`src/rtl/pipeline_stall_ctrl.sv`:
```
// pipeline_stall_ctrl
// Stall/flush sequencer for the IF/ID/EX registers of the 5-stage core.
// Resolves load-use hazards, EX branch redirects and multi-cycle FFT
// coprocessor operations with one RUN/COP_WAIT state machine, and
// guards the coprocessor handshake with a timeout watchdog.
//
// Optional feature: define STALL_PERF_CNT_EN to build the saturating
// stall_cycles performance counter; otherwise stall_cycles reads 0.
//
// Reset is synchronous and active-high. While rst is high every control
// output is forced low, so nothing reaches the pipeline until the FSM
// is back in RUN.

module pipeline_stall_ctrl #(
    parameter int              REG_AW      = 5,
    parameter int              TO_W        = 8,
    parameter logic [TO_W-1:0] COP_TIMEOUT = 8'd200
) (
    input  logic              clk,
    input  logic              rst,
    input  logic [REG_AW-1:0] ifid_rs1_addr,
    input  logic [REG_AW-1:0] ifid_rs2_addr,
    input  logic [REG_AW-1:0] idex_rd_addr,
    input  logic              idex_mem_rena,
    input  logic              ex_branch_taken,
    input  logic              id_cop_req,
    input  logic              cop_ready,
    input  logic              cop_done,
    output logic              pc_hold,
    output logic              ifid_hold,
    output logic              ifid_flush,
    output logic              idex_bubble,
    output logic              cop_issue,
    output logic              cop_busy,
    output logic              cop_err,
    output logic [31:0]       stall_cycles
);

    typedef enum logic [0:0] {
        ST_RUN      = 1'b0,
        ST_COP_WAIT = 1'b1
    } state_t;

    // Last counter value before the watchdog fires.
    localparam logic [TO_W-1:0] TO_LAST = COP_TIMEOUT - {{(TO_W-1){1'b0}}, 1'b1};
    localparam logic [TO_W-1:0] TO_ONE  = {{(TO_W-1){1'b0}}, 1'b1};

    state_t          state_r;
    state_t          state_next_s;
    logic [TO_W-1:0] to_cnt_r;
    logic [TO_W-1:0] to_cnt_next_s;

    logic load_use_s;
    logic timeout_hit_s;
    logic pc_hold_s;
    logic ifid_hold_s;
    logic ifid_flush_s;
    logic idex_bubble_s;
    logic cop_issue_s;
    logic cop_busy_s;
    logic cop_err_s;

    // A load writing x0 never creates a dependency.
    assign load_use_s = idex_mem_rena
                      & (idex_rd_addr != {REG_AW{1'b0}})
                      & ((idex_rd_addr == ifid_rs1_addr) | (idex_rd_addr == ifid_rs2_addr));

    assign timeout_hit_s = (to_cnt_r == TO_LAST);

    // Next-state and same-cycle pipeline controls from state and inputs.
    always_comb begin
        state_next_s  = state_r;
        to_cnt_next_s = to_cnt_r;
        pc_hold_s     = 1'b0;
        ifid_hold_s   = 1'b0;
        ifid_flush_s  = 1'b0;
        idex_bubble_s = 1'b0;
        cop_issue_s   = 1'b0;
        cop_busy_s    = 1'b0;
        cop_err_s     = 1'b0;
        if (rst) begin
            state_next_s  = ST_RUN;
            to_cnt_next_s = {TO_W{1'b0}};
        end else begin
            case (state_r)
                ST_RUN: begin
                    if (ex_branch_taken) begin
                        // Redirect wins: squash the wrong-path fetch and ID.
                        ifid_flush_s  = 1'b1;
                        idex_bubble_s = 1'b1;
                    end else if (load_use_s) begin
                        pc_hold_s     = 1'b1;
                        ifid_hold_s   = 1'b1;
                        idex_bubble_s = 1'b1;
                    end else if (id_cop_req && !cop_ready) begin
                        pc_hold_s     = 1'b1;
                        ifid_hold_s   = 1'b1;
                        idex_bubble_s = 1'b1;
                    end else if (id_cop_req && cop_ready) begin
                        cop_issue_s   = 1'b1;
                        pc_hold_s     = 1'b1;
                        ifid_hold_s   = 1'b1;
                        idex_bubble_s = 1'b1;
                        to_cnt_next_s = {TO_W{1'b0}};
                        state_next_s  = ST_COP_WAIT;
                    end else begin
                        state_next_s = ST_RUN;
                    end
                end
                ST_COP_WAIT: begin
                    // EX only holds bubbles here, so branches cannot occur.
                    cop_busy_s    = 1'b1;
                    to_cnt_next_s = to_cnt_r + TO_ONE;
                    if (cop_done) begin
                        // Cop instruction advances to EX this cycle.
                        state_next_s = ST_RUN;
                    end else if (timeout_hit_s) begin
                        cop_err_s    = 1'b1;
                        state_next_s = ST_RUN;
                    end else begin
                        pc_hold_s     = 1'b1;
                        ifid_hold_s   = 1'b1;
                        idex_bubble_s = 1'b1;
                    end
                end
                default: begin
                    state_next_s  = ST_RUN;
                    to_cnt_next_s = {TO_W{1'b0}};
                end
            endcase
        end
    end

    // State register and watchdog counter.
    always_ff @(posedge clk) begin
        if (rst) begin
            state_r  <= ST_RUN;
            to_cnt_r <= {TO_W{1'b0}};
        end else begin
            state_r  <= state_next_s;
            to_cnt_r <= to_cnt_next_s;
        end
    end

    assign pc_hold     = pc_hold_s;
    assign ifid_hold   = ifid_hold_s;
    assign ifid_flush  = ifid_flush_s;
    assign idex_bubble = idex_bubble_s;
    assign cop_issue   = cop_issue_s;
    assign cop_busy    = cop_busy_s;
    assign cop_err     = cop_err_s;

`ifdef STALL_PERF_CNT_EN
    logic [31:0] stall_cnt_r;

    // Count held-PC cycles, saturating at all-ones.
    always_ff @(posedge clk) begin
        if (rst) begin
            stall_cnt_r <= 32'd0;
        end else if (pc_hold_s && (stall_cnt_r != 32'hFFFF_FFFF)) begin
            stall_cnt_r <= stall_cnt_r + 32'd1;
        end else begin
            stall_cnt_r <= stall_cnt_r;
        end
    end

    assign stall_cycles = stall_cnt_r;
`else
    assign stall_cycles = 32'd0;
`endif

endmodule

```
`config.mk`:
```
export PLATFORM = asap7
export DESIGN_NAME = pipeline_stall_ctrl
export DESIGN_NICKNAME = d
export VERILOG_FILES = /design/src/rtl/pipeline_stall_ctrl.sv
export SDC_FILE = /design/constraint.sdc
export NUM_CORES = 1
export LEC_CHECK = 0
export BUFFER_PORTS_ARGS = -buffer_cell BUFx4_ASAP7_75t_R
export CAP_MARGIN = 25
export CORE_MARGIN = 1
export CORE_UTILIZATION = 44
export CORNER = TC
export CTS_BUF_LIST = BUFx8_ASAP7_75t_R
export DETAILED_ROUTE_END_ITERATION = 10
export PLACE_DENSITY = 0.85
export SYNTH_ARGS = -nofsm -noshare
export SYNTH_HDL_FRONTEND = slang
export SYNTH_SLANG_ARGS = --single-unit
```
`constraint.sdc`:
```
# times in ps, capacitances in fF
create_clock -name clk -period 250 [get_ports clk]
set_clock_uncertainty 10 [all_clocks]
set_input_delay 25 -clock clk [delete_from_list [all_inputs] [get_ports clk]]
set_output_delay 25 -clock clk [all_outputs]
set_load 2 [all_outputs]
```
==> results.cfg, run 1 <==
[outcome]
status = finished with violations
failed_checks = setup timing

[clock_tree]
cts_tree = done
sink_count_of_the_clock_tree = 9
clock_tree.root_cell = BUFx8
clk_buf_depth = 2
numCtsBuffers = 3
clk_pin_slew_worst_paths_ps = 11
ctsHtreeMaxLevel = 1
worstSkewPairLatency_ps = 42

[setup_path]
cell_by_cell_trace_of_the_critical_path = OR3x1 -> OR5x1 -> AO21x2 -> OA211x2 -> BUFx4f
crit_path_max_incr_delay_ps = 54
slowest_stage = DFFHQNx1
criticalPathCategory = register to output pin
data_arrival_critical_path_ps = 267
timing.critical_path.required_ps = 215
r2r_start = to_cnt_r[2]$_SDFFE_PP0P_
critical-path-top-delay-family = simple AND/OR/NAND/NOR gates
critical_path.startpoint = to_cnt_r[1]$_SDFFE_PP0P_
timing.critical_path.to_type = output pin
worstPathBufferInverterCount = 1
biggest_fanout_along_the_worst_timing_path = 3
worstSetupStartpointType = register

[timing]
fin_setup_tns_ps = -181
tightestPinTransition_ps = 77.6
max-slew-margin-rel_pct = 75.7
worst_slack_setup_final_ps = -51.7
period_needed_ps = 302
report.final.hold_viol_count = 0
grt_setup_unrepaired = yes
timing.final.setup_violations = 4
max_clock_freq_mhz = 3310
timing_max_transition_violations_final = 0
final.hold.worst_slack_ps = 13.2
post-route-period-util_pct = 121

[synth]
synth_common_cells = BUFx2 (37), INVx1 (13), XNOR2x2 (13)
syn_inst = 138
yosysWarningCount = 1
synth_area_leaders = BUFx2 (18%), DFFHQNx1 (17%), XNOR2x2 (14%)
netlist-cell-type-count = 27
synthArstFlopShare_pct = 0
ys.flop_type = DFFHQNx1
synth_largest_area_cell = BUFx2
synth.top_cell.area_share_pct = 17.7
fraction_of_the_yosys_area_taken_by_sequential_cells_pct = 17.2
netlist_area_um2 = 15.2
yosysMostFrequentCell = BUFx2
postSynthAreaPerCell_um2 = 0.110
postSynthRegisterBits = 9

[detailed_routing]
drc_errors = 0
routedWlPerCell_um = 1.54
postRouteWirelength_um = 350
drtIter0Drc = 14
drt-pass1-iter-count = 2
postRouteAntennaNets = 0
vias_per_cell = 5.86
routed-via-count = 1337

[cells_and_area]
drive_above_1_share_pct = 46.8
fin_area_um2 = 20.6
area_growth_pct = 35.3
final_core_area_utilization_pct = 62.3
antenna_cells = 0
finish.net_count = 209

[global_routing]
grtUsageTotal_pct = 7.39
overflow = 0
grt_start_max_net_pins = 11
first_global_vias = 1321
grt_first_pass_wirelength_um = 567

[min_path]
worstHoldStart = rst
timing.hold.worst.class = primary input to register

[placement]
gpl.final_weighted_congestion = 0.508
placement.cell_area_um2 = 19.4
port_buffers = 28
place_hpwl_um = 293

[die]
die_w_um = 7.88
core_um2 = 33.1
die_height_um = 7.88
fp-row-count = 21
die-area_um2 = 62.2
initial_core_utilization_pct = 46.1
design.portCount = 61

[power_and_ir_drop]
power_per_cell_area_mw_per_mm2 = 7300
ir_drop_mv = 5.29
p_leak_nw = 20.3

[flow_run]
timing.max_cap.violations = 0
-- flip-flops by register name (all words and copies together) (netlist names) --
name      cells
to_cnt_r      8
state_r       1
-- worst reg2reg max path, stage by stage, from the launching register on --
cell and delay, ps:
DFFHQNx1 53, BUFx3 25, OR5x1 57, OR5x1 53, OA221x2 29, AOI21x1 11
-- layout make-up --
cell class                      count  area [um^2]
Sequential cell                     9         2.62
Fill cell                         184         12.5
Clock buffer                        3        0.525
Inverter                           13        0.569
Tap cell                           42         1.22
Tie cell                           32         1.40
Clock inverter                      1       0.0583
Multi-Input combinational cell     77         9.16
Timing Repair Buffer               51         5.06
-- routing by layer --
| metal | GRT usage (%) | vias up | wire length [um] |
|---|---|---|---|
| M1 | - | 508 | - |
| M2 | 12.5 | 677 | 102 |
| M3 | 15.4 | 113 | 169 |
| M4 | 3.75 | 39 | 39 |
| M5 | 4.83 | 0 | 39 |
| M6 | 0 | 0 | 0 |
| M7 | 0 | - | 0 |
-- logic make-up after synthesis --
family / count (synthesis) / share of synthesized area, %
AOI/OAI and AO/OA: 25 / 21.2
and+or+nand+nor: 38 / 24.1
DFF: 9 / 17.2
xor gates and xnor gates: 14 / 14.7
buffers and inverters: 51 / 22.4
other: 1 / 0.287
-- cells in the final DEF, fill, tap and decap left out --
cell / synthesis / final
AND2x2: 2 / 2
AND3x1: 4 / 4
AND4x1: 2 / 2
AND5x1: 2 / 2
AO21x2: 1 / 1
AO31x2: 1 / 1
AOI21x1: 2 / 2
BUFx2: 37 / 1
BUFx3: 0 / 20
BUFx4: 0 / 24
BUFx4f: 0 / 3
BUFx6f: 1 / 3
BUFx8: 0 / 3
DFFHQNx1: 9 / 9
INVx1: 13 / 13
INVx2: 0 / 1
NAND2x1: 7 / 7
NOR2x1: 1 / 1
NOR3x1: 1 / 1
OA211x2: 3 / 3
OA21x2: 3 / 3
OA221x2: 1 / 1
OA22x2: 4 / 4
OA33x2: 1 / 1
OAI21x1: 9 / 9
OR2x2: 2 / 2
OR3x1: 9 / 9
OR4x1: 3 / 3
OR5x1: 5 / 5
TIELOx1: 1 / 32
XNOR2x2: 13 / 13
XOR2x2: 1 / 1
-- where the power goes --
group,switching [W],internal [W],leakage (nW)
clock network,0.0000179,0.0000415,0.767
logic,0.0000220,0.0000245,17.6
registers,0.000000551,0.0000440,1.97
-- metrics by stage --
| step | total power [W] | setup WS [ps] | instances |
|---|---|---|---|
| finish | 0.000150 | -51.7 | 228 |
| global route | 0.000155 | -56.7 | 228 |
| CTS | 0.000151 | -51.7 | 226 |
| detailed placement | 0.0000901 | -10.7 | 218 |
| global placement | 0.0000896 | -8.49 | 218 |
| floorplan | 0.0000817 | -34.5 | 169 |
-- worst paths after layout --
kind	endpoint	slack (ps)	cells after the start
min	to_cnt_r[7]$_SDFFE_PP0P_	13	3
max reg2reg	to_cnt_r[7]$_SDFFE_PP0P_	0.2	5
max	pc_hold	-52	5
min reg2reg	to_cnt_r[3]$_SDFFE_PP0P_	76	2
-- repair_timing --
item,4_1_cts,5_1_grt
hold endpoints to repair,2,0
hold buffers,1,0
pin swaps,7,4
setup endpoints to repair,5,5
setup buffers,4,3
resized for setup,5,0
(Power assumes the default switching activity.)
==> run 2, diff against run 1 <==
==> config.mk (replaced) <==
export PLATFORM = asap7
export DESIGN_NAME = pipeline_stall_ctrl
export DESIGN_NICKNAME = d
export VERILOG_FILES = /design/src/rtl/pipeline_stall_ctrl.sv
export SDC_FILE = /design/constraint.sdc
export NUM_CORES = 1
export LEC_CHECK = 0
export CAP_MARGIN = 25
export CORE_MARGIN = 1
export CORE_UTILIZATION = 58
export CORNER = TC
export CTS_BUF_LIST = BUFx8_ASAP7_75t_R
export DETAILED_ROUTE_END_ITERATION = 10
export DONT_BUFFER_PORTS = 1
export PLACE_DENSITY = 0.84
export SYNTH_ARGS = -nofsm -noshare
export SYNTH_HDL_FRONTEND = slang
export SYNTH_SLANG_ARGS = --single-unit
==> constraint.sdc (replaced) <==
# times in ps, capacitances in fF
create_clock -name clk -period 260 [get_ports clk]
set_clock_uncertainty 10 [all_clocks]
set_input_delay 26 -clock clk [delete_from_list [all_inputs] [get_ports clk]]
set_output_delay 26 -clock clk [all_outputs]
set_load 2 [all_outputs]
==> results.cfg, run 2 (synthesized netlist as in run 1, its figures left out) <==
[setup_path]
r2r_start = to_cnt_r[2]$_SDFFE_PP0P_
reg2reg_depth = 6
biggest_fanout_along_the_worst_timing_path = 3
timing.critical_path.to_type = output pin
timing.critical_path.required_ps = 224
worst-r2r-setup-slack_ps = 2
critical_register_to_register_path_endpoint = to_cnt_r[7]$_SDFFE_PP0P_
data_arrival_critical_path_ps = 254
criticalPathCategory = register to output pin
worstSetupStartpointType = register

[die]
die-area_um2 = 50.8
initial_core_utilization_pct = 61.8
design.portCount = 61
fp-row-count = 18
die_height_um = 7.13
die_w_um = 7.13
core_um2 = 24.7

[timing]
max-slew-margin-rel_pct = 76.3
grt_setup_unrepaired = yes
report.final.hold_viol_count = 0
timing.final.setup_violations = 4
period_needed_ps = 290
worst_slack_setup_final_ps = -30.3
timing_max_transition_violations_final = 0
post-route-period-util_pct = 112
tightestPinTransition_ps = 75.7
max_clock_freq_mhz = 3440
final.hold.worst_slack_ps = 0.650

[detailed_routing]
routed-via-count = 1216
routedWlPerCell_um = 1.76
postRouteAntennaNets = 0
vias_per_cell = 6.30
drc_errors = 0
postRouteWirelength_um = 340
drtIter0Drc = 5
drt-pass1-iter-count = 3

[global_routing]
grt_first_pass_wirelength_um = 515
grtUsageTotal_pct = 8.11
grt_start_max_net_pins = 11
first_global_vias = 1239
overflow = 0

[clock_tree]
clk_pin_slew_worst_paths_ps = 12
cts_tree = done
clk_buf_depth = 2
worstSkewPairLatency_ps = 43
numCtsBuffers = 3
clock_tree.root_cell = BUFx8
sink_count_of_the_clock_tree = 9
ctsHtreeMaxLevel = 1

[cells_and_area]
area_growth_pct = 13.7
drive_above_1_share_pct = 37.6
max_ffs_per_register = 8
largest_registers = to_cnt_r x8, state_r x1
most-common-layout-cells = TIELOx1 (32), BUFx3 (17), XNOR2x2 (13)
finish.net_count = 180
fin_area_um2 = 17.3
fillers = 138
final_common_cell = TIELOx1
largest_register = to_cnt_r
antenna_cells = 0
final_core_area_utilization_pct = 70.2

[outcome]
status = finished with violations
failed_checks = setup timing

[min_path]
worstHoldStart = cop_done
worstHoldEndpoint = state_r$_SDFF_PP0_
timing.hold.worst.class = primary input to register
hold-path-cell-count = 3

[placement]
gpl.final_weighted_congestion = 0.500
place_hpwl_um = 257
place_worst_setup_slack_ps = 9.88
placement.cell_area_um2 = 15.8
port_buffers = 0

[power_and_ir_drop]
p_total_w = 0.000131
ir_drop_mv = 6.15
power_per_cell_area_mw_per_mm2 = 7570
p_leak_nw = 15.8

[flow_run]
timing.max_cap.violations = 0
==> run 2: cell count changes in the layout (fill, tap and decap cells not counted) <==
cell,before,now
BUFx3,20,17
INVx2,1,2
BUFx4f,3,0
BUFx2,1,4
BUFx4,24,0
BUFx6f,3,1
INVx1,13,12
==> run 2: where the power goes <==
group | total [W] | internal [W] | switching (W)
Sequential | 0.0000429 | 0.0000423 | 0.000000639
Clock | 0.0000581 | 0.0000399 | 0.0000182
Combinational | 0.0000300 | 0.0000131 | 0.0000169
==> run 2: area by class of cell <==
| class | instances | area (um^2) | share of cell area [%] |
|---|---|---|---|
| clock buffer | 3 | 0.525 | 3.03 |
| timing repair buffer | 22 | 1.92 | 11.1 |
| sequential | 9 | 2.62 | 15.2 |
| multi-input combinational | 77 | 9.16 | 52.9 |
| tap | 36 | 1.05 | 6.06 |
| inverter | 13 | 0.583 | 3.37 |
| tie | 32 | 1.40 | 8.08 |
| clock inverter | 1 | 0.0583 | 0.337 |
==> run 2: worst max path at each step <==
stage	cells past startpoint	end	startpoint
floorplan	6	pc_hold	to_cnt_r[0]$_SDFFE_PP0P_
finish	4	ifid_hold	to_cnt_r[0]$_SDFFE_PP0P_
global placement	4	ifid_hold	to_cnt_r[2]$_SDFFE_PP0P_
global route	4	pc_hold	to_cnt_r[1]$_SDFFE_PP0P_
detailed placement	5	to_cnt_r[7]$_SDFFE_PP0P_	to_cnt_r[0]$_SDFFE_PP0P_
CTS	4	ifid_hold	to_cnt_r[0]$_SDFFE_PP0P_
==> run 2: what timing repair did <==
item | CTS | global route
endpoints found under the setup margin | 4 | 4
hold endpoints to repair | 8 | 0
setup buffers | 4 | 3
resized for setup | 1 | 1
pin swaps | 2 | 3
hold buffers | 4 | 0
==> run 2: stage by stage <==
stage          setup TNS, ps  std cells
2_1_floorplan          -28.2        169
3_3_place_gp               0        178
3_5_place_dp               0        178
4_1_cts                 -104        190
5_1_grt                 -132        193
6_report                -111        193
==> run 2: critical path, stage by stage (launching register included) <==
cell	delay, ps
DFFHQNx1	53
OR3x1	38
OR5x1	48
AO21x2	28
OA211x2	44
==> run 2: metal layers <==
metal,GRT usage [%],routed length [um],share of wire (%),vias to the layer above
M2,13.1,92,27,600
M5,5.20,34,10,0
M6,0,0,0,0
M4,5.43,56,16,42
M3,16.2,156,46,124
M7,0,0,0,-
M1,-,-,-,450
==> run 3, diff against run 2 <==
--- a/config.mk
+++ b/config.mk
@@ -13,6 +13,7 @@
 export DETAILED_ROUTE_END_ITERATION = 10
 export DONT_BUFFER_PORTS = 1
 export PLACE_DENSITY = 0.84
+export SETUP_SLACK_MARGIN = 10.0
 export SYNTH_ARGS = -nofsm -noshare
 export SYNTH_HDL_FRONTEND = slang
 export SYNTH_SLANG_ARGS = --single-unit
==> results.cfg, run 3 (synthesized netlist as in run 1, its figures left out) <==
[cells_and_area]
max_ffs_per_register = 8
final_common_cell = TIELOx1
area_growth_pct = 13.9
largest_register = to_cnt_r
most-common-layout-cells = TIELOx1 (32), BUFx3 (19), XNOR2x2 (13)
finish.net_count = 181
largest_registers = to_cnt_r x8, state_r x1
fillers = 134
drive_above_1_share_pct = 38.0
antenna_cells = 0

[timing]
worst_slack_setup_final_ps = -31.6
max-slew-margin-rel_pct = 76.4
report.final.hold_viol_count = 0
max_clock_freq_mhz = 3430
period_needed_ps = 292
grt_setup_unrepaired = yes
timing_max_transition_violations_final = 0
post-route-period-util_pct = 112
timing.final.setup_violations = 4
final.hold.worst_slack_ps = 0.675
tightestPinTransition_ps = 75.5

[clock_tree]
clk_buf_depth = 2
numCtsBuffers = 3
sink_count_of_the_clock_tree = 9
clock_tree.root_cell = BUFx8
worstSkewPairLatency_ps = 42
cts_tree = done
ctsHtreeMaxLevel = 1
clk_pin_slew_worst_paths_ps = 12

[setup_path]
timing.critical_path.required_ps = 224
timing.critical_path.to_type = output pin
data_arrival_critical_path_ps = 256
criticalPathCategory = register to output pin
worstSetupStartpointType = register
worst-r2r-setup-slack_ps = 17
slowest_stage = DFFHQNx1
biggest_fanout_along_the_worst_timing_path = 3
crit_path_max_incr_delay_ps = 54
cell_by_cell_trace_of_the_critical_path = OR3x1 -> OR5x1 -> AO21x2 -> OA211x2

[power_and_ir_drop]
seq_power_share_pct = 32.6
internal_power_w = 0.0000960
swShare_pct = 27.1
p_leak_nw = 15.7
comb_power_share_pct = 23.5
power_switching_w = 0.0000358
ir_drop_mv = 6.01
power_per_cell_area_mw_per_mm2 = 7600
power_frac_clock_pct = 43.9

[die]
fp-row-count = 18
initial_core_utilization_pct = 61.8
die_height_um = 7.13
core_um2 = 24.7
design.portCount = 61
die_w_um = 7.13
die-area_um2 = 50.8

[min_path]
timing.hold.worst.class = primary input to register

[detailed_routing]
drtIter0Drc = 9
dr_wl_m4_um = 50
drt-pass1-iter-count = 2
routed-via-count = 1206
routedWlPerCell_um = 1.72
drc_errors = 0
wl_m2_um = 94
postRouteAntennaNets = 0
postRouteWirelength_um = 333
vias_per_cell = 6.22
route.m3.wl_um = 153

[outcome]
failed_checks = setup timing
status = finished with violations

[placement]
gpl.final_weighted_congestion = 0.500
port_buffers = 0
place_hpwl_um = 257
place_worst_setup_slack_ps = 9.88

[global_routing]
first_global_vias = 1239
grt_first_pass_wirelength_um = 515
grt_start_max_net_pins = 11
grtUsageTotal_pct = 8.11
overflow = 0

[flow_run]
timing.max_cap.violations = 0
==> run 3: changes by cell type in the layout (fill, tap and decap cells not counted), sizes merged <==
cell  change
BUF       +1
==> run 3: timing repair <==
item                                   CTS  global route
setup buffers                            4             5
gates resized for setup                  1             0
endpoints found under the hold margin    8             0
setup endpoints to repair                4             5
hold buffers                             4             0
pin swaps                                2             3
==> run 3: metal layers <==
layer | GRT usage, % | share of wire (%) | vias to the layer above
M7 | 0 | 0 | -
M6 | 0 | 0 | 0
M4 | 5.43 | 15 | 42
M2 | 13.1 | 28 | 595
M5 | 5.20 | 11 | 0
M3 | 16.2 | 46 | 117
M1 | - | - | 452
==> run 3: metrics by stage <==
stage          std cells  utilization [%]  power [W]  instance area, um^2  setup TNS (ps)
5_1_grt              194             70.3   0.000134                 17.4            -133
3_5_place_dp         178             63.9  0.0000707                 15.8               0
4_1_cts              190             68.9   0.000129                 17.0            -104
6_report             194             70.3   0.000132                 17.4            -116
2_1_floorplan        169                -  0.0000786                 16.6           -28.2
3_3_place_gp         178             63.9  0.0000703                 15.8               0
==> run 3: final cells by class <==
class / count / area, um^2 / share of cell area [%]
Inverter: 13 / 0.583 / 3.36
Multi-Input combinational cell: 77 / 9.16 / 52.8
Tap cell: 36 / 1.05 / 6.05
Tie cell: 32 / 1.40 / 8.07
Clock inverter: 1 / 0.0583 / 0.336
Sequential cell: 9 / 2.62 / 15.1
Clock buffer: 3 / 0.525 / 3.03
Timing Repair Buffer: 23 / 1.95 / 11.3
==> run 3: path summary, 6_finish.rpt <==
check             cells after the start                      from                        to
hold reg to reg                       2  to_cnt_r[3]$_SDFFE_PP0P_  to_cnt_r[3]$_SDFFE_PP0P_
hold / removal                        3                  cop_done        state_r$_SDFF_PP0_
setup / recovery                      4  to_cnt_r[2]$_SDFFE_PP0P_                 ifid_hold
setup reg to reg                      5  to_cnt_r[1]$_SDFFE_PP0P_  to_cnt_r[7]$_SDFFE_PP0P_
==> run 3: power groups by stage <==
stage / clock network [W] / registers, W / logic, W
4_1_cts: 0.0000574 / 0.0000430 / 0.0000289
2_1_floorplan: 0 / 0.0000439 / 0.0000347
6_report: 0.0000579 / 0.0000429 / 0.0000310
3_3_place_gp: 0 / 0.0000440 / 0.0000263
5_1_grt: 0.0000592 / 0.0000430 / 0.0000322
3_5_place_dp: 0 / 0.0000440 / 0.0000267
==> run 3: critical path, delay by kind of cell, from the launching register on <==
family	cells	cell delay [ps]
simple gates	2	85
flops	1	54
compound gates	2	73
